**src/rtl/inst_fetch_pkg.sv**
```systemverilog
// rtl/inst_fetch_pkg.sv - shared states, halt encoding and instruction field positions for inst_fetch
package inst_fetch_pkg;

  typedef enum logic [2:0] {
    ST_IDLE  = 3'd0,
    ST_FETCH = 3'd1,
    ST_CHECK = 3'd2,
    ST_RUN   = 3'd3,
    ST_HALT  = 3'd4,
    ST_PAUSE = 3'd5
  } state_e;

  localparam logic [15:0] HALT_WORD_DEF = 16'hFFFF;

  localparam int DST_MSB  = 15;
  localparam int DST_LSB  = 13;
  localparam int SRC_MSB  = 12;
  localparam int SRC_LSB  = 10;
  localparam int SEL_MSB  = 6;
  localparam int SEL_LSB  = 3;
  localparam int MODE_BIT = 2;

  function automatic logic [2:0] inst_dst(input logic [15:0] inst);
    return inst[DST_MSB:DST_LSB];
  endfunction

endpackage

```
**src/rtl/inst_fetch_if.sv**
```systemverilog
// rtl/inst_fetch_if.sv - programming, start/done handshake and status bundle between fetcher and its environment
interface inst_fetch_if #(
  parameter int AW = 4
);
  logic          prog_we;
  logic [AW-1:0] prog_addr;
  logic [15:0]   prog_data;
  logic          start;
  logic          done;
  logic [15:0]   d_inst;
  logic          run;
  logic [AW-1:0] pc;
  logic          busy;
  logic          halted;
  logic [7:0]    retired;

  modport master (
    output prog_we, prog_addr, prog_data, start, done,
    input  d_inst, run, pc, busy, halted, retired
  );

  modport slave (
    input  prog_we, prog_addr, prog_data, start, done,
    output d_inst, run, pc, busy, halted, retired
  );
endinterface

```
**src/rtl/inst_mem.sv**
```systemverilog
// rtl/inst_mem.sv - DEPTHx16 program store, synchronous write, registered read held between fetches
module inst_mem #(
  parameter int DEPTH = 16,
  parameter int AW    = $clog2(DEPTH)
) (
  input  logic          clk,
  input  logic          reset,
  input  logic          we,
  input  logic [AW-1:0] waddr,
  input  logic [15:0]   wdata,
  input  logic          re,
  input  logic [AW-1:0] raddr,
  output logic [15:0]   rdata
);
  logic [15:0] mem [DEPTH];
  logic [15:0] rdata_d, rdata_q;

  always_ff @(posedge clk) begin
    if (we) mem[waddr] <= wdata;
  end

  // The read register doubles as the instruction latch, so it only loads on a fetch.
  always_comb begin
    rdata_d = rdata_q;
    if (re) rdata_d = mem[raddr];
  end

  always_ff @(posedge clk or posedge reset) begin
    if (reset) rdata_q <= '0;
    else       rdata_q <= rdata_d;
  end

  assign rdata = rdata_q;
endmodule

```
**src/rtl/inst_fetch.sv**
```systemverilog
// rtl/inst_fetch.sv - instruction sequencer feeding the S0/S1/S2 controller; INST_FETCH_SINGLE_STEP_EN adds step_mode/step and PAUSE
module inst_fetch
  import inst_fetch_pkg::*;
#(
  parameter int          DEPTH     = 16,
  parameter int          AW        = $clog2(DEPTH),
  parameter logic [15:0] HALT_WORD = HALT_WORD_DEF
) (
  input  logic       clk,
  input  logic       reset,
`ifdef INST_FETCH_SINGLE_STEP_EN
  input  logic       step_mode,
  input  logic       step,
`endif
  inst_fetch_if.slave bus
);
  state_e        state_d, state_q;
  logic [AW-1:0] pc_d, pc_q;
  logic [7:0]    retired_d, retired_q;
  logic          mem_we;
  logic [15:0]   mem_rdata;

  inst_mem #(.DEPTH(DEPTH), .AW(AW)) u_mem (
    .clk   (clk),
    .reset (reset),
    .we    (mem_we),
    .waddr (bus.prog_addr),
    .wdata (bus.prog_data),
    .re    (state_q == ST_FETCH),
    .raddr (pc_q),
    .rdata (mem_rdata)
  );

  always_comb begin
    state_d   = state_q;
    pc_d      = pc_q;
    retired_d = retired_q;
    mem_we    = bus.prog_we && (state_q == ST_IDLE || state_q == ST_HALT);
    case (state_q)
      ST_IDLE, ST_HALT: begin
        if (bus.start) begin
          state_d   = ST_FETCH;
          pc_d      = '0;
          retired_d = '0;
        end
      end
      ST_FETCH: state_d = ST_CHECK;
      ST_CHECK: state_d = (mem_rdata == HALT_WORD) ? ST_HALT : ST_RUN;
      ST_RUN: begin
        if (bus.done) begin
          retired_d = (retired_q == 8'hFF) ? retired_q : retired_q + 8'd1;
          if (pc_q == AW'(DEPTH - 1)) begin
            state_d = ST_HALT;
          end else begin
            pc_d    = pc_q + 1'b1;
`ifdef INST_FETCH_SINGLE_STEP_EN
            state_d = step_mode ? ST_PAUSE : ST_FETCH;
`else
            state_d = ST_FETCH;
`endif
          end
        end
      end
`ifdef INST_FETCH_SINGLE_STEP_EN
      ST_PAUSE: if (step) state_d = ST_FETCH;
`endif
      default: state_d = ST_IDLE;
    endcase
  end

  always_ff @(posedge clk or posedge reset) begin
    if (reset) begin
      state_q   <= ST_IDLE;
      pc_q      <= '0;
      retired_q <= '0;
    end else begin
      state_q   <= state_d;
      pc_q      <= pc_d;
      retired_q <= retired_d;
    end
  end

  // run is decoded straight from the state flop so reset drops it without waiting for a clock.
  assign bus.run     = (state_q == ST_RUN);
  assign bus.busy    = (state_q == ST_FETCH) || (state_q == ST_CHECK) ||
                       (state_q == ST_RUN)   || (state_q == ST_PAUSE);
  assign bus.halted  = (state_q == ST_HALT);
  assign bus.d_inst  = mem_rdata;
  assign bus.pc      = pc_q;
  assign bus.retired = retired_q;
endmodule
```
**src/flat_wrapper.sv**
```systemverilog
// flat-port wrapper written by rule: the top's interface ports become plain ports
module inst_fetch_flat import inst_fetch_pkg::*;
#(
  parameter int          DEPTH     = 16,
  parameter int          AW        = $clog2(DEPTH),
  parameter logic [15:0] HALT_WORD = HALT_WORD_DEF
)
  (clk, reset, bus_prog_we, bus_prog_addr, bus_prog_data, bus_start, bus_done, bus_d_inst, bus_run, bus_pc, bus_busy, bus_halted, bus_retired);
  inst_fetch_if #(.AW(AW)) bus_i ();
  input  logic clk;
  input  logic reset;
  input wire logic [$bits(bus_i.prog_we)-1:0] bus_prog_we;
  input wire logic [$bits(bus_i.prog_addr)-1:0] bus_prog_addr;
  input wire logic [$bits(bus_i.prog_data)-1:0] bus_prog_data;
  input wire logic [$bits(bus_i.start)-1:0] bus_start;
  input wire logic [$bits(bus_i.done)-1:0] bus_done;
  output wire logic [$bits(bus_i.d_inst)-1:0] bus_d_inst;
  output wire logic [$bits(bus_i.run)-1:0] bus_run;
  output wire logic [$bits(bus_i.pc)-1:0] bus_pc;
  output wire logic [$bits(bus_i.busy)-1:0] bus_busy;
  output wire logic [$bits(bus_i.halted)-1:0] bus_halted;
  output wire logic [$bits(bus_i.retired)-1:0] bus_retired;
  assign bus_i.prog_we = bus_prog_we;
  assign bus_i.prog_addr = bus_prog_addr;
  assign bus_i.prog_data = bus_prog_data;
  assign bus_i.start = bus_start;
  assign bus_i.done = bus_done;
  assign bus_d_inst = bus_i.d_inst;
  assign bus_run = bus_i.run;
  assign bus_pc = bus_i.pc;
  assign bus_busy = bus_i.busy;
  assign bus_halted = bus_i.halted;
  assign bus_retired = bus_i.retired;
  inst_fetch #(.DEPTH(DEPTH), .AW(AW), .HALT_WORD(HALT_WORD)) u_core (.clk(clk), .reset(reset), .bus(bus_i));
endmodule
```
**config.mk**
```make
export PLATFORM = ihp-sg13g2
export DESIGN_NAME = inst_fetch_flat
export DESIGN_NICKNAME = d
export VERILOG_FILES = /design/src/rtl/inst_fetch_pkg.sv /design/src/rtl/inst_fetch_if.sv /design/src/rtl/inst_mem.sv /design/src/rtl/inst_fetch.sv /design/src/flat_wrapper.sv
export SDC_FILE = /design/constraint.sdc
export NUM_CORES = 1
export LEC_CHECK = 0
export BUFFER_PORTS_ARGS = -buffer_cell sg13g2_buf_2
export CAP_MARGIN = 20
export CORE_UTILIZATION = 60
export CTS_CLUSTER_SIZE = 4
export DETAILED_ROUTE_END_ITERATION = 16
export PLACE_DENSITY = 0.84
export SYNTH_ARGS = -nofsm -noshare
export SYNTH_HDL_FRONTEND = slang
export SYNTH_HIERARCHICAL = 1
export SYNTH_SLANG_ARGS = --single-unit
```
**constraint.sdc**
```tcl
create_clock -name clk -period 1.65 [get_ports clk]
set_input_delay 0.33 -clock clk [delete_from_list [all_inputs] [get_ports clk]]
set_output_delay 0.33 -clock clk [all_outputs]
set_load 0.005 [all_outputs]
```
==> results of run 1 <==
## through the flow
step	hold WS [ps]	TNS (ps)	worst slack (ps)	instances	cell area, µm²
6_report	106.4	0	49.12	1406	31420
5_1_grt	69.87	-15.80	-10.76	1406	31420
4_1_cts	76.32	0	66.40	1406	31410
3_5_place_dp	309.4	0	82.70	1308	27030
3_3_place_gp	307.7	0	84.74	1308	27030
2_1_floorplan	294.3	0	437.4	1220	27030
## state kept, by name (all words and copies together), names as in the netlist
name / count
u_core/bus.pc: 4
u_core/bus.retired: 8
u_core/state_q: 3
u_core/u_mem/mem: 256
u_core/u_mem/rdata: 16
## logic make-up (layout without fill, tap and decap cells)
family,after synthesis,in the layout
AO/OA/AOI/OAI,41,41
buffers and inverters,107,293
flip-flops,287,287
multiplexers,364,364
other,1,256
AND/OR/NAND/NOR,165,165
## path summary, 6_finish.rpt
check,from,to,slack [ps],cells after the start
setup reg to reg,u_core/state_q[0]$_DFFE_PP0P_,u_core/u_mem/mem[0][11]$_DFFE_PP_,50,7
hold reg to reg,u_core/u_mem/mem[5][3]$_DFFE_PP_,u_core/u_mem/mem[5][3]$_DFFE_PP_,310,1
hold / removal,bus_done,u_core/state_q[1]$_DFFE_PP0P_,110,2
min in group asynchronous,reset,u_core/u_mem/rdata[15]$_DFFE_PP0P_,250,2
setup / recovery,u_core/state_q[0]$_DFFE_PP0P_,u_core/u_mem/mem[0][11]$_DFFE_PP_,50,7
max in group asynchronous,reset,u_core/bus.retired[2]$_DFFE_PP0P_,1010,3
## Yosys cell counts (4+ instances only)
| library cell | count | area share, % |
|---|---|---|
| nand4_1 | 9 | 0.39 |
| nor3_1 | 12 | 0.43 |
| inv_1 | 11 | 0.24 |
| buf_4 | 8 | 0.46 |
| nor2_1 | 72 | 2.1 |
| o21ai_1 | 19 | 0.68 |
| buf_1 | 34 | 0.98 |
| buf_8 | 40 | 3.7 |
| buf_16 | 5 | 0.90 |
| nor2b_1 | 7 | 0.25 |
| mux2_1 | 303 | 22 |
| and2_1 | 6 | 0.22 |
| nand2_1 | 10 | 0.29 |
| buf_2 | 8 | 0.29 |
| nand3_1 | 4 | 0.14 |
| nor3_2 | 4 | 0.26 |
| or3_1 | 5 | 0.25 |
| a21o_1 | 6 | 0.30 |
| nand2b_1 | 7 | 0.25 |
| a21oi_1 | 12 | 0.43 |
| nor4_1 | 11 | 0.48 |
| mux4_1 | 45 | 6.8 |
| mux2_2 | 16 | 1.3 |
| dfrbpq_1 | 287 | 56 |
## per-layer routing
layer   vias to the layer above  part of all wire, %  track usage (%)
Metal1                     4370                    -                -
Metal2                     4136                   54            27.83
Metal3                      192                   43            17.28
Metal4                        3                  2.5           0.2731
Metal5                        -                0.011                0
## worst max-delay path, stage by stage (launching register included)
cell      delay [ps]
dfrbpq_1         230
nor2_2            80
and2_1           190
nor2b_2          190
nand2b_2         130
nor3_2           190
buf_2            250
mux2_1           210
## final cells by class
cell class	instances	area, µm²
clock buffers	97	4378
clock inverters	1	5.443
fillers	1358	9549
inverters	12	67.13
multi-input cells	570	9440
flip-flops and latches	287	14060
tie cells	256	1858
repair buffers	183	1608
## report_power, final
group | total [mW] | switching [mW] | internal, mW
sequential | 12.8 | 0.832 | 11.9
combinational | 5.22 | 2.10 | 3.12
clock | 11.4 | 2.94 | 8.45
## what timing repair did
action,CTS,global route
endpoints found under the hold margin,0,0
gates resized for setup,0,2
endpoints found under the setup margin,0,14
==> results.json, run 1 <==
{
  "wl_um": 47570,
  "muxShareOfSynthArea_pct": 29.92,
  "worstSetupPathType": "reg -> reg",
  "vias_per_cell": 6.188,
  "area_growth_pct": 24.78,
  "drc": 0,
  "hpwl_um": 31980,
  "grt_first_pass_wirelength_um": 72450,
  "dr_wl_metal3_um": 20670,
  "numPortBuffers": 55,
  "endpoint_kind": "flip-flop",
  "synth_comb_area_leader": "multiplexers",
  "slew_viol_final": 0,
  "wl_metal4_um": 1181,
  "layout_commonest_cell": "mux2_1",
  "drtIter0Drc": 507,
  "setup_viol": 0,
  "ir_worst_vdd_mv": 13.79,
  "clk_pin_slew_ps": 20,
  "final_cell_mix": "mux2_1, dfrbpq_1, tiehi",
  "period_share_pct": 97.02,
  "power_leakage_nw": 904.6,
  "cts_buffers": 89,
  "critPathRequiredTime_ps": 1920,
  "cts_setup_buffers": 0,
  "cts_root_buf": "buf_8",
  "postRouteAntennaNets": 0,
  "finalPower_mw": 29.38,
  "skew_ps": 7.332,
  "cts.path.max_buffers": 3,
  "drive_above_1_share_pct": 16.15,
  "wl_metal2_um": 25710,
  "post-route-min-period_ps": 1601,
  "status": "finished, violations left",
  "gp_congestion": 0.4700,
  "yosys.area_share.simple_pct": 5.946,
  "ys.flop_type": "dfrbpq_1",
  "clock-sinks": 287,
  "violations": "fanout limit",
  "post_drt_wl_per_cell_um": 33.83,
  "pin_count": 56,
  "nets": 1424,
  "grt_usage_pct": 11.07,
  "synth_compound_area_share_pct": 1.621,
  "ys_warn_count": 5,
  "arrival_ps": 1870,
  "core-area_mm2": 0.04097,
  "dr.pass1.iters": 4,
  "die_area_mm2": 0.05753,
  "grt_max_degree": 17,
  "hold_path.class": "in -> reg",
  "postCtsHoldBufs": 0,
  "hold_viol": 0,
  "synth.avg_cell_area_um2": 26.09,
  "startpoint_type": "flip-flop",
  "fp.dieW_um": 239.8,
  "fanout_violations": 1,
  "antenna_found_initial": 0,
  "max_cap_viol_count": 0,
  "overflow": 0,
  "powerDensity_mw_per_mm2": 935.2,
  "vias": 8701,
  "synthXorXnorAreaFrac_pct": 0,
  "tap_cells": 0,
  "initial_core_util_pct": 61.46,
  "syn-instance-count": 965,
  "netlist_area_mm2": 0.02518,
  "die_h_um": 239.8,
  "slew-limit-headroom_pct": 86.61,
  "grt_pass1_vias": 9499,
  "max_freq_ghz": 0.6247,
  "clk-insertion-delay-late_ps": 400,
  "ys_types": 38,
  "ys_seq_elements": 287,
  "ys_seq_area_share_pct": 55.84,
  "utilization_pct": 76.69,
  "cts_tree": "built",
  "diodes": 0,
  "worstMarginPinSlew_ps": 335.7,
  "htreeDepth": 4,
  "crit_fanout": 7,
  "core.rowCount": 53
}
Power figures use the tool's default switching activity.
==> run 2: changes to the inputs <==
Settings changed: RECOVER_POWER set to 25.
==> results.json, run 2 (synthesized netlist as in run 1, its figures left out) <==
{
  "power.share.clock_pct": 38.9,
  "wl_metal4_um": 1303,
  "setup_viol": 0,
  "cp-startpoint": "u_core/state_q[0]$_DFFE_PP0P_",
  "grt_usage_pct": 11.07,
  "slew_viol_final": 0,
  "skew_ps": 7.447,
  "cts.path.max_buffers": 3,
  "p_sw_mw": 5.858,
  "postRouteAntennaNets": 0,
  "internal_power_mw": 23.46,
  "htreeDepth": 4,
  "finalPower_mw": 29.31,
  "crit_slowest_cell": "buf_2",
  "final_cell_mix": "mux2_1, dfrbpq_1, tiehi",
  "ir_worst_vdd_mv": 12.89,
  "fp.dieW_um": 239.8,
  "hold_viol": 0,
  "clk_pin_slew_ps": 20,
  "cts_tree": "built",
  "swShare_pct": 19.98,
  "reg2reg_from": "u_core/state_q[0]$_DFFE_PP0P_",
  "nets": 1424,
  "largest_reg_flops": 256,
  "arrival_ps": 1860,
  "multiInputGateArea_mm2": 0.009429,
  "pin_count": 56,
  "slowest_delay_ps": 250,
  "vias_per_cell": 6.188,
  "critPathRequiredTime_ps": 1920,
  "core.rowCount": 53,
  "fanout_violations": 1,
  "violations": "fanout limit",
  "cts_root_buf": "buf_8",
  "status": "finished, violations left",
  "p_comb_share_pct": 17.6,
  "cp_top_family": "simple AND/OR/NAND/NOR gates",
  "antenna_found_initial": 0,
  "dr_wl_metal3_um": 20580,
  "power_leakage_nw": 903.4,
  "worstMarginPinSlew_ps": 329.4,
  "seq_power_share_pct": 43.5,
  "wl_metal2_um": 25580,
  "area_growth_pct": 24.53,
  "vias": 8700,
  "path_buf_inv": 1,
  "grt_max_degree": 17,
  "hp-start": "bus_done",
  "tap_cells": 0,
  "numPortBuffers": 55,
  "drc": 0,
  "crit_chain": "nor2_2, and2_1, nor2b_2, nand2b_2, nor3_2, buf_2, mux2_1",
  "powerDensity_mw_per_mm2": 935.0,
  "cts_setup_buffers": 0,
  "dp.cells": 1308,
  "max_freq_ghz": 0.6308,
  "endpoint_kind": "flip-flop",
  "worstSetupPathType": "reg -> reg",
  "startpoint_type": "flip-flop",
  "die_h_um": 239.8,
  "top_register": "u_core/u_mem/mem",
  "cts_buffers": 89,
  "grt_first_pass_wirelength_um": 72450,
  "clk-insertion-delay-late_ps": 400,
  "ff_latch_area_mm2": 0.01406,
  "drtIter0Drc": 532,
  "grt_pass1_vias": 9499,
  "wl_um": 47460,
  "n_fill_cell": 1378,
  "core-area_mm2": 0.04097,
  "postCtsHoldBufs": 0,
  "hpwl_um": 31980,
  "crit_fanout": 7,
  "max_cap_viol_count": 0,
  "initial_core_util_pct": 61.46,
  "gp_congestion": 0.4700,
  "dr.pass1.iters": 4,
  "drive_above_1_share_pct": 14.01,
  "hold_path.class": "in -> reg",
  "post-route-min-period_ps": 1585,
  "instances_no_fill": 1406,
  "post_drt_wl_per_cell_um": 33.75,
  "layout_commonest_cell": "mux2_1",
  "overflow": 0,
  "period_share_pct": 96.08,
  "die_area_mm2": 0.05753,
  "clock-sinks": 287,
  "diodes": 0,
  "slew-limit-headroom_pct": 86.86
}
## run 2: layout make-up
cell class	count	area share, %
timing repair buffer	183	4.959
clock inverter	1	0.01736
clock buffer	97	13.96
inverter	12	0.2141
sequential	287	44.84
multi-input combinational	570	30.08
tie	256	5.926
## run 2: timing repair
item,CTS,global route
endpoints found under the hold margin,0,0
setup endpoints to repair,0,14
resized for setup,0,2
## run 2: power by group through the flow
stage          logic [mW]  registers, mW  clock network (mW)
6_report             5.16           12.8                11.4
4_1_cts              5.19           12.8                11.4
3_5_place_dp         5.07           12.8                   0
5_1_grt              5.49           12.9                11.8
2_1_floorplan        4.27           12.5                   0
3_3_place_gp         4.97           12.7                   0
## run 2: worst paths after layout
path	to	slack, ps	cells past startpoint
max	u_core/u_mem/mem[0][11]$_DFFE_PP_	60	7
min	u_core/state_q[1]$_DFFE_PP0P_	110	2
max reg2reg	u_core/u_mem/mem[0][11]$_DFFE_PP_	60	7
min reg2reg	u_core/u_mem/mem[5][3]$_DFFE_PP_	310	1
max in group asynchronous	u_core/bus.retired[2]$_DFFE_PP0P_	1000	3
min in group asynchronous	u_core/u_mem/rdata[15]$_DFFE_PP0P_	260	2
## run 2: stage by stage
stage	hold slack [ps]	worst slack, ps	utilization [%]	instance area (µm²)	setup TNS [ps]
after floorplan	294.3	437.4	-	27030	0
after detailed placement	309.4	82.70	65.98	27030	0
after global routing	69.87	-10.76	76.53	31350	-15.80
after global placement	307.7	84.74	65.98	27030	0
final	105.5	64.61	76.53	31350	0
after CTS	76.32	66.40	76.68	31410	0
## run 2: metal layers
metal   GRT usage (%)  up-vias  share of wire (%)
Metal1              -     4372                  -
Metal2          27.83     4135                 54
Metal3          17.28      193                 43
Metal4         0.2731        0                2.7
Metal5              0        -                  0
